[src/rtl/downsizing_pkg.sv]
// downsizing_pkg: shared types and defaults for the 2W -> W downsizer.
package downsizing_pkg;

  localparam int unsigned DOWNSIZING_W_DEFAULT = 40;

  // State of the main register: which half (if any) is on the output.
  typedef enum logic [1:0] {
    EMPTY = 2'd0,
    UPPER = 2'd1,
    LOWER = 2'd2
  } state_e;

endpackage

[src/rtl/downsizing_if.sv]
// downsizing_if: stream bundle for the downsizer (2W-bit input, W-bit output).
// Optional in_tpartial exists only when DOWNSIZING_PARTIAL_EN is defined.
interface downsizing_if #(
  parameter int unsigned W = downsizing_pkg::DOWNSIZING_W_DEFAULT
);
  logic [2*W-1:0] in_tdata;
  logic           in_tvalid;
  logic           in_tready;
`ifdef DOWNSIZING_PARTIAL_EN
  logic           in_tpartial;
`endif
  logic [W-1:0]   out_tdata;
  logic           out_tvalid;
  logic           out_tready;

  // Upstream/downstream environment view.
  modport master (
    output in_tdata,
    output in_tvalid,
`ifdef DOWNSIZING_PARTIAL_EN
    output in_tpartial,
`endif
    input  in_tready,
    input  out_tdata,
    input  out_tvalid,
    output out_tready
  );

  // Downsizer view.
  modport slave (
    input  in_tdata,
    input  in_tvalid,
`ifdef DOWNSIZING_PARTIAL_EN
    input  in_tpartial,
`endif
    output in_tready,
    output out_tdata,
    output out_tvalid,
    input  out_tready
  );

endinterface

[src/rtl/downsizing_skid.sv]
// downsizing_skid: one-entry holding buffer with a registered ready.
// ready_o is high exactly when the entry will be empty after this edge.
module downsizing_skid #(
  parameter int unsigned DW = 80
) (
  input  logic          clk,
  input  logic          rst,
  input  logic          push_i,
  input  logic [DW-1:0] data_i,
  input  logic          pop_i,
  output logic [DW-1:0] data_o,
  output logic          valid_o,
  output logic          ready_o
);

  logic [DW-1:0] data_q, data_d;
  logic          valid_q, valid_d;
  logic          ready_q;

  // Next entry contents: pop clears, push loads (never both while full).
  always_comb begin
    data_d  = data_q;
    valid_d = valid_q;
    if (pop_i) begin
      valid_d = 1'b0;
    end
    if (push_i) begin
      data_d  = data_i;
      valid_d = 1'b1;
    end
  end

  // Entry registers; ready is held low through the reset cycle.
  always_ff @(posedge clk) begin
    if (rst) begin
      data_q  <= '0;
      valid_q <= 1'b0;
      ready_q <= 1'b0;
    end else begin
      data_q  <= data_d;
      valid_q <= valid_d;
      ready_q <= ~valid_d;
    end
  end

  assign data_o  = data_q;
  assign valid_o = valid_q;
  assign ready_o = ready_q;

endmodule

[src/rtl/downsizing.sv]
// downsizing: splits each 2W-bit input word into two W-bit output words,
// upper half first. A one-entry skid keeps in_tready registered.
// Optional: DOWNSIZING_PARTIAL_EN adds in_tpartial (emit upper half only).
module downsizing
  import downsizing_pkg::*;
#(
  parameter int unsigned W = DOWNSIZING_W_DEFAULT
) (
  input logic         clk,
  input logic         rst,
  downsizing_if.slave bus
);

`ifdef DOWNSIZING_PARTIAL_EN
  localparam int unsigned DW = 2*W + 1;
`else
  localparam int unsigned DW = 2*W;
`endif

  state_e        state_q, state_d;
  logic [DW-1:0] main_q, main_d;
  logic [DW-1:0] in_word, skid_data;
  logic          skid_valid, skid_ready, skid_push, skid_pop;
  logic          accept, out_hs, main_partial, exit_pair, main_free;
  logic          lower_bits;

`ifdef DOWNSIZING_PARTIAL_EN
  assign in_word      = {bus.in_tpartial, bus.in_tdata};
  assign main_partial = main_q[DW-1];
`else
  assign in_word      = bus.in_tdata;
  assign main_partial = 1'b0;
`endif

  assign accept     = bus.in_tvalid & skid_ready;
  assign out_hs     = bus.out_tvalid & bus.out_tready;
  // Last half of the current word leaves this cycle.
  assign exit_pair  = out_hs & ((state_q == LOWER) | ((state_q == UPPER) & main_partial));
  // Main can take the incoming word directly (no bubble on LOWER exit).
  assign main_free  = (state_q == EMPTY) | (exit_pair & ~skid_valid);
  assign skid_push  = accept & ~main_free;
  assign skid_pop   = exit_pair & skid_valid;
  assign lower_bits = (state_q == LOWER);

  downsizing_skid #(.DW(DW)) u_skid (
    .clk     (clk),
    .rst     (rst),
    .push_i  (skid_push),
    .data_i  (in_word),
    .pop_i   (skid_pop),
    .data_o  (skid_data),
    .valid_o (skid_valid),
    .ready_o (skid_ready)
  );

  assign bus.in_tready = skid_ready;

  // Next state and main-register load selection.
  always_comb begin
    state_d = state_q;
    main_d  = main_q;
    case (state_q)
      EMPTY: begin
        if (accept) begin
          main_d  = in_word;
          state_d = UPPER;
        end
      end
      UPPER, LOWER: begin
        if (exit_pair) begin
          if (skid_valid) begin
            main_d  = skid_data;
            state_d = UPPER;
          end else if (accept) begin
            main_d  = in_word;
            state_d = UPPER;
          end else begin
            state_d = EMPTY;
          end
        end else if (out_hs) begin
          state_d = LOWER;
        end
      end
      default: state_d = EMPTY;
    endcase
  end

  // State and main data registers.
  always_ff @(posedge clk) begin
    if (rst) begin
      state_q <= EMPTY;
      main_q  <= '0;
    end else begin
      state_q <= state_d;
      main_q  <= main_d;
    end
  end

  // Output half select; zero when nothing is held.
  always_comb begin
    bus.out_tdata = '0;
    if (state_q != EMPTY) begin
      bus.out_tdata = lower_bits ? main_q[W-1:0] : main_q[2*W-1:W];
    end
  end

  assign bus.out_tvalid = (state_q != EMPTY);

endmodule

[src/flat_wrapper.sv]
// flat-port wrapper written by rule: the top's interface ports become plain ports
module downsizing_flat import downsizing_pkg::*;
#(
  parameter int unsigned W = DOWNSIZING_W_DEFAULT
)
  (clk, rst, bus_in_tdata, bus_in_tvalid, bus_in_tready, bus_out_tdata, bus_out_tvalid, bus_out_tready);
  downsizing_if #(.W(W)) bus_i ();
  input logic clk;
  input logic rst;
  input wire logic [$bits(bus_i.in_tdata)-1:0] bus_in_tdata;
  input wire logic [$bits(bus_i.in_tvalid)-1:0] bus_in_tvalid;
  output wire logic [$bits(bus_i.in_tready)-1:0] bus_in_tready;
  output wire logic [$bits(bus_i.out_tdata)-1:0] bus_out_tdata;
  output wire logic [$bits(bus_i.out_tvalid)-1:0] bus_out_tvalid;
  input wire logic [$bits(bus_i.out_tready)-1:0] bus_out_tready;
  assign bus_i.in_tdata = bus_in_tdata;
  assign bus_i.in_tvalid = bus_in_tvalid;
  assign bus_in_tready = bus_i.in_tready;
  assign bus_out_tdata = bus_i.out_tdata;
  assign bus_out_tvalid = bus_i.out_tvalid;
  assign bus_i.out_tready = bus_out_tready;
  downsizing #(.W(W)) u_core (.clk(clk), .rst(rst), .bus(bus_i));
endmodule
[config.mk]
export PLATFORM = asap7
export DESIGN_NAME = downsizing_flat
export DESIGN_NICKNAME = d
export VERILOG_FILES = /design/src/rtl/downsizing_pkg.sv /design/src/rtl/downsizing_if.sv /design/src/rtl/downsizing_skid.sv /design/src/rtl/downsizing.sv /design/src/flat_wrapper.sv
export SDC_FILE = /design/constraint.sdc
export NUM_CORES = 1
export LEC_CHECK = 0
export BUFFER_PORTS_ARGS = -buffer_cell BUFx2_ASAP7_75t_R
export CORE_UTILIZATION = 35
export CORNER = BC
export DETAILED_ROUTE_END_ITERATION = 6
export GPL_TIMING_DRIVEN = 0
export PLACE_DENSITY = 0.55
export SLEW_MARGIN = 40
export SYNTH_ARGS = -nofsm -noshare
export SYNTH_HDL_FRONTEND = slang
export SYNTH_HIERARCHICAL = 1
export SYNTH_MINIMUM_KEEP_SIZE = 0
export SYNTH_SLANG_ARGS = --single-unit
export TNS_END_PERCENT = 50
[constraint.sdc]
# times in ps, capacitances in fF
create_clock -name clk -period 260 [get_ports clk]
set_clock_uncertainty 20 [all_clocks]
set_input_delay 52 -clock clk [delete_from_list [all_inputs] [get_ports clk]]
set_output_delay 52 -clock clk [all_outputs]
set_load 1 [all_outputs]
# After elaboration in Yosys (flattened, before gate mapping)
# Cells that the tools add are included.
[classes] eq_ne=5 muxes=14 bitwise_logic=10 n_reduce_logical=6
[op_table] operator="80-bit two-way mux" n=3
[op_table] operator="80-bit one-hot mux with 2 select lines" n=1
[op_table] operator="40-bit two-way mux" n=2
[op_table] operator="2-bit two-way mux" n=4
[op_table] operator="1-bit AND" n=6
[op_table] operator="2-bit by 1-bit != test with 1-bit output (second input constant)" n=2
[op_table] operator="2-bit one-hot mux with 2 select lines" n=1
[op_table] operator="2-bit AND reduction" n=2
[op_table] operator="2-bit nonzero test" n=2
[op_table] operator="1-bit two-way mux" n=3
[op_table] operator="3-bit by 1-bit != test with 1-bit output (second input constant)" n=1
[op_table] operator="1-bit inverter" n=3
[op_table] operator="2-bit by 1-bit equality test with 1-bit output (second input constant)" n=1
[op_table] operator="2-bit equality test (second input constant)" n=1
[op_table] operator="2-bit zero test" n=1
[op_table] operator="2-bit OR reduction" n=1
[op_table] operator="1-bit bitwise OR" n=1
[word_totals] register_bits=164 elab_cells=40

# Logic depth before layout (Yosys ltp)
# Gate-level depths: netlist of run 1.
[depth] ltp_word=9 depth_mapped=10 ltp_nobuf=5

# Modules after synthesis
# The synthesis of run 1 kept the hierarchy.
[modules_own_cells] mod="downsizing" instances=1 cells_each=531 area_each_um2=65.756 seq_area_each_um2=23.911
[modules_own_cells] mod="downsizing_skid" instances=1 cells_each=435 area_each_um2=54.310 seq_area_each_um2=23.911

# Least setup slack after synthesis of run 1
# Ideal clock, no wire load.
[synth_path] path_kind="reg-to-reg" startpoint="reg u_core.u_skid.valid_q, in the netlist u_core/u_skid/valid_o" endpoint="reg u_core.u_skid.data_q[0], in the netlist u_core/u_skid/data_o[0]" setup_ps=15.1 arrival_ps=209.2 required_time_ps=224.9 slack_ps=15.7 stages_incl_launch_ff=11 synth_period_minus_slack_ps=244.3 cell_sequence="DFFHQNx1 INVx1 BUFx2 BUFx2 OA21x2 OA21x2 BUFx6f BUFx12f BUFx12f NOR2x2 OA21x2"
[synth_via] elab_chain_len=5
[synth_rtl] item="start: declaration" line="downsizing_skid.sv:17" text="logic valid_q, valid_d;"
[synth_rtl] item="start signal: assignment" line="downsizing_skid.sv:41" text="valid_q <= valid_d;"
[synth_rtl] item="1-bit inverter" line="downsizing.sv:40" text="assign main_free = (state_q == EMPTY) | (exit_pair & ~skid_valid);"
[synth_rtl] item="1-bit AND" line="downsizing.sv:40"
[synth_rtl] item="1-bit bitwise OR" line="downsizing.sv:40"
[synth_rtl] item="1-bit inverter" line="downsizing.sv:41" text="assign skid_push = accept & ~main_free;"
[synth_rtl] item="1-bit AND" line="downsizing.sv:41"
[synth_rtl] item="via u_core.skid_push" line="downsizing.sv:23" text="logic skid_valid, skid_ready, skid_push, skid_pop;"
[synth_rtl] item="end signal: assignment" line="downsizing_skid.sv:40" text="data_q <= data_d;"
[synth_rtl] item="end: declaration" line="downsizing_skid.sv:16" text="logic [DW-1:0] data_q, data_d;"
# The timed path passes the listed nets, and every way through them passes these cells.
# A chain may end at the register's enable or synchronous reset.

# Worst setup path after layout of run 1
[layout_path] startpoint="reg u_core.state_q[0]" endpoint="out bus_out_tdata[6]"
[layout_via] elab_chain_len=3 word_cells_on_any_way=4 classes_between="1 x eq/ne; 2 x mux; 1 x reduce/logical"
[layout_rtl] item="start: declaration" line="downsizing.sv:20" text="state_e state_q, state_d;"
[layout_rtl] item="start signal: assignment" line="downsizing.sv:94" text="state_q <= state_d;"
[layout_rtl] item="2-bit equality test" line="downsizing.sv:43" text="assign lower_bits = (state_q == LOWER);"
[layout_rtl] item="40-bit two-way mux" line="downsizing.sv:103" text="bus.out_tdata = lower_bits ? main_q[W-1:0] : main_q[2*W-1:W];"
[layout_rtl] item="40-bit two-way mux *" line="downsizing.sv:102" text="if (state_q != EMPTY) begin"
[layout_rtl] item="end: declaration" line="flat_wrapper.sv:13" text="output wire logic [$bits(bus_i.out_tdata)-1:0] bus_out_tdata;"
# Mark *: on every way between the ends. The rest lies on a longest branch, timed or not.

==> results of run 1 <==
-- cells in the mapped netlist --
cell        n  area share (%)
AND2x2     81             5.9
AND3x1      2            0.15
AND4x1      1           0.085
AO21x1     81             5.9
AO32x1     80             7.8
AOI21x1     2            0.19
BUFx12f     9             2.0
BUFx2      83             5.0
BUFx3       1           0.073
BUFx6f      1            0.12
DFFHQNx1  164              40
INVx1     167             6.1
INVx2       1           0.049
NAND2x1     4            0.29
NOR2x1     71             5.2
NOR2x2     10             1.2
OA211x2    81             7.9
OA21x2     85             7.2
OAI22x1    40             4.9
OR3x1       1           0.073
XOR2x2      1            0.13
-- metal layers --
metal | global-route usage (%) | part of all wire, % | vias up | wire (um)
M1 | - | - | 3768 | -
M2 | 21.64 | 45 | 5014 | 1388
M3 | 16.89 | 46 | 409 | 1431
M6 | 0 | 0 | 0 | 0
M5 | 2.031 | 2.5 | 0 | 76
M4 | 2.195 | 5.9 | 76 | 182
M7 | 0 | 0 | - | 0
-- per-stage QoR --
stage	total power [uW]	TNS [ps]	worst slack [ps]	util, %
after CTS	2465	-107.0	-4.308	43.35
after global routing	2509	-345.6	-11.51	43.36
after floorplan	1337	0	15.72	-
after detailed placement	1422	-478.2	-10.91	39.27
final	2454	-32.56	-3.361	43.36
after global placement	1422	-494.4	-11.35	39.27
-- layout make-up --
class / count / area share (%)
sequential: 164 / 32.54
multi-input combinational: 540 / 38.29
inverter: 168 / 5.018
clock inverter: 3 / 0.1488
clock buffer: 29 / 4.066
tap: 136 / 2.698
buffer: 93 / 6.129
timing repair buffer: 215 / 11.11
-- registers in the layout (all words and copies together), names as in the netlist --
signal / cells
u_core/main_q: 80
u_core/state_q: 2
u_core/u_skid/data_o: 80
u_core/u_skid/ready_o: 1
u_core/u_skid/valid_o: 1
-- worst max-delay path, cell delays in order (launching register included) --
cell      delay [ps]
DFFHQNx1          41
BUFx6f            18
NAND2x2           14
BUFx6f            18
OAI22x1           13
BUFx3             16
-- cells by family after synthesis --
group / synth area share (%)
buf+inv: 13.33
xor+xnor: 0.1336
compound gates: 33.82
flops: 39.83
simple gates: 12.88
-- what timing repair did --
item,4_1_cts,5_1_grt
resized for setup,61,1
setup buffers,5,0
pin swaps,10,11
hold endpoints to repair,106,0
setup endpoints to repair,117,43
cloned,1,0
hold buffers,84,0
-- placed cells by master (no fill, tap or decap), types with 9 or more instances in the layout --
master,instances
BUFx2,247
INVx1,167
DFFHQNx1,163
OA21x2,85
AND2x2,81
AO21x1,81
OA211x2,81
AO32x1,80
NOR2x1,71
BUFx3,51
OAI22x1,40
BUFx10,16
NOR2x2,10
BUFx12f,9
-- worst paths after layout --
kind,start,endpoint,cells past startpoint
hold / removal,bus_in_tdata[7],u_core/u_skid/data_o[7]$_SDFFE_PP0P_,4
setup / recovery,u_core/state_q[0]$_SDFFE_PP0P_,bus_out_tdata[6],5
hold reg to reg,u_core/u_skid/data_o[28]$_SDFFE_PP0P_,u_core/u_skid/data_o[28]$_SDFFE_PP0P_,2
setup reg to reg,u_core/u_skid/valid_o$_SDFF_PP0_,u_core/u_skid/data_o[2]$_SDFFE_PP0P_,9
-- report_power, final --
group          switching [uW]  internal [uW]
sequential               33.8           1020
clock                     377            649
combinational             181            196
total                     591           1860
==> results.yml, run 1 <==
final_layout:
  final-seq-area_um2: 47.84
  nets: 1283
  fillers: 1748
  syn_to_final_growth_pct: 22.44
  n_antenna_cell: 0
  instances_no_fill: 1348
  drive_gt1_share_pct: 49.59
  final_cell_area_um2: 147.0
  multiInputGateArea_um2: 56.29
die:
  fp.coreArea_um2: 339.1
  fp-row-count: 68
  num_io_pins: 126
  initial_core_util_pct: 35.41
  die_x_um: 20.52
  die_area_um2: 421.1
  die_h_um: 20.52
synthesis:
  synth_seq_area_share_pct: 39.83
  postSynthAreaPerCell_um2: 0.1243
  yosys_warnings: 34
  syn-num-nets: 1050
  post_synth_num_cell_types: 21
  ys_ff_latch: 164
  syn-cell-area_um2: 120.1
  syn_inst: 966
global_route:
  grt_usage_pct: 8.775
  grt_max_degree: 20
  first_global_vias: 8698
  grt_overflow: 0
  grt_first_pass_wirelength_mm: 4.633
sta:
  fmax_ghz: 3.797
  rsz0062_at_grt: "true"
  post-route-period-util_pct: 101.3
  finalHoldViolCount: 0
  relSlewSlack_pct: 77.77
  min_period_ps: 263.4
  setup_viol: 22
  finalWorstSetupSlack_ps: -3.361
  tightestPinTransition_ps: 71.14
  finalMaxSlewViolations: 0
  fin_hold_ws_ps: 6.259
critical_path:
  r2r_setup_slack_ps: 18
  critPathKind: "reg2out"
  cp.required_ps: 188
  worst-path-max-fanout: 10
  end_kind: "primary output"
  arrival_ps: 191
  startpoint_type: "flop"
detailed_routing:
  drt_wl_total_mm: 3.078
  avgViaCountPerCell: 6.875
  firstDrtPassIters: 4
  drt-wirelength-per-cell_um: 2.283
  via_count: 9267
  drc: 0
  ant_nets: 0
  drt_iter0_drc: 236
placement:
  dp_cells: 1227
  dp_hpwl_mm: 2.144
  place.gp.congestion: 0.5579
  placed_cell_area_um2: 133.1
  io_buffers: 125
pwr:
  powerDensity_nw_per_um2: 16690
  power_leakage_uw: 0.09639
  ir_worst_vdd_uv: 4995
clocking:
  clock_sink_count: 164
  path_clk_slew_ps: 15
  clock_latency_ps: 63
  tritoncts: "built"
  clockRootBuffer: "BUFx4"
  numCtsBuffers: 17
  cts.path.max_buffers: 2
  htreeDepth: 4
status:
  violations: "negative setup slack"
  status: "finished with violations"
job:
  drv_cap: 0
min_path:
  hp-class: "in2reg"
Power figures use the tool's default switching activity.
==> run 2, diff against run 1 <==
--- a/config.mk
+++ b/config.mk
@@ -11,5 +11,5 @@
 export DETAILED_ROUTE_END_ITERATION = 6
 export GPL_TIMING_DRIVEN = 0
-export PLACE_DENSITY = 0.55
+export PLACE_DENSITY = 0.57
 export SLEW_MARGIN = 40
 export SYNTH_ARGS = -nofsm -noshare
==> constraint.sdc (replaced) <==
# times in ps, capacitances in fF
create_clock -name clk -period 215 [get_ports clk]
set_clock_uncertainty 20 [all_clocks]
set_input_delay 43 -clock clk [delete_from_list [all_inputs] [get_ports clk]]
set_output_delay 43 -clock clk [all_outputs]
set_load 0.5 [all_outputs]
==> results.yml, run 2 (synthesis gave the netlist of run 1 again) <==
placement:
  dp_hpwl_mm: 2.142
  dp_cells: 1227
  place.gp.congestion: 0.5599
  io_buffers: 125
die:
  initial_core_util_pct: 35.41
  die_area_um2: 421.1
  fp.coreArea_um2: 339.1
  fp-row-count: 68
  die_h_um: 20.52
  num_io_pins: 126
  die_x_um: 20.52
sta:
  fmax_ghz: 3.830
  finalMaxSlewViolations: 0
  fin_hold_ws_ps: 2.504
  min_period_ps: 261.1
  tightestPinTransition_ps: 64.75
  finalWorstSetupSlack_ps: -46.10
  finalHoldViolCount: 0
  rsz0062_at_grt: "true"
  post-route-period-util_pct: 121.4
  setup_viol: 149
  relSlewSlack_pct: 79.76
  final.setup.tns_ps: -2759
clocking:
  cts.path.max_buffers: 2
  clock_latency_ps: 65
  tritoncts: "built"
  path_clk_slew_ps: 13
  htreeDepth: 4
  clockRootBuffer: "BUFx4"
  clock_sink_count: 164
  numCtsBuffers: 17
detailed_routing:
  drt_wl_total_mm: 3.285
  via_count: 9945
  drt_iter0_drc: 195
  ant_nets: 0
  drc: 0
  m3_wirelength_mm: 1.543
  drt-wirelength-per-cell_um: 2.256
  m2Wirelength_mm: 1.439
  firstDrtPassIters: 4
  avgViaCountPerCell: 6.830
  dr_wl_m4_um: 225
critical_path:
  end_kind: "primary output"
  cp.required_ps: 152
  r2r-start: "u_core/state_q[1]$_SDFFE_PP0P_"
  critPathKind: "reg2out"
  reg2regPathDepth: 8
  critPathLaunch: "u_core/state_q[0]$_SDFFE_PP0P_"
  worst-path-max-fanout: 10
  startpoint_type: "flop"
  arrival_ps: 198
final_layout:
  multiInputGateArea_um2: 57.96
  layout_commonest_cell: "BUFx2"
  nets: 1391
  instances_no_fill: 1456
  drive_gt1_share_pct: 55.23
  final-seq-area_um2: 47.84
  final_cell_mix: "316 x BUFx2, 166 x INVx1, 163 x DFFHQNx1"
  n_antenna_cell: 0
  syn_to_final_growth_pct: 32.53
  fillers: 1797
pwr:
  p_total_uw: 3154
  combPwrFrac_pct: 16.7
  p_int_uw: 2417
  powerDensity_nw_per_um2: 19820
  clock_power_share_pct: 43.0
  ir_worst_vdd_uv: 7390
  p_sw_uw: 736.7
  seq_power_share_pct: 40.4
  power_leakage_uw: 0.1065
  switching_share_pct: 23.36
global_route:
  grt_overflow: 0
  grt_first_pass_wirelength_mm: 4.779
  grt_usage_pct: 9.018
  first_global_vias: 9112
  grt_max_degree: 17
status:
  status: "finished with violations"
  violations: "negative setup slack"
min_path:
  min_path_cells: 4
  hold_start: "bus_in_tdata[13]"
  hp-class: "in2reg"
job:
  drv_cap: 0
## run 2: final cells by class
cell class                 count  share of cell area [%]
buffer                        91                   6.331
clock buffer                  32                   4.334
sequential                   164                   30.06
multi-input combinational    543                   36.42
timing repair buffer         322                   15.71
tap                          136                   2.492
inverter                     168                   4.645
## run 2: timing repair
action	CTS	global route
gates cloned	3	12
hold buffers	165	3
setup buffers	11	7
setup endpoints to repair	203	196
endpoints found under the hold margin	163	3
resized for setup	80	42
pin swaps	1	13
## run 2: worst max-delay path, stage by stage, from the launching register on
cell	delay, ps
DFFHQNx1	41
BUFx6f	19
NAND2x2	16
BUFx6f	19
OAI22x1	14
BUFx3	15
## run 2: layer usage
| metal | track usage, % | share of wire (%) | vias to the layer above |
|---|---|---|---|
| M1 | - | - | 3987 |
| M3 | 17.87 | 47 | 472 |
| M4 | 2.541 | 6.8 | 81 |
| M6 | 0 | 0 | 0 |
| M2 | 21.55 | 44 | 5403 |
| M5 | 1.888 | 2.3 | 2 |
| M7 | 0 | 0 | - |
## run 2: worst paths after layout
kind,endpoint,slack (ps)
worst min register to register,u_core/u_skid/data_o[26]$_SDFFE_PP0P_,29
worst min-delay path,u_core/main_q[13]$_SDFFE_PP0P_,3
worst max register to register,u_core/main_q[45]$_SDFFE_PP0P_,-22
worst max-delay path,bus_out_tdata[6],-46
## run 2: power by group through the flow
stage	Combinational, uW	Sequential, uW	Clock [uW]
after floorplan	315	1310	0
after global placement	413	1310	0
after detailed placement	414	1310	0
after CTS	499	1270	1360
after global routing	548	1270	1400
final	525	1270	1360
## run 2: metrics by stage
step,instance area [um^2],util (%),worst slack (ps)
2_1_floorplan,121.3,-,-11.82
3_3_place_gp,134.4,39.64,-29.41
3_5_place_dp,134.4,39.64,-28.84
4_1_cts,155.9,45.99,-43.63
5_1_grt,159.1,46.93,-53.12
6_report,159.1,46.93,-46.10
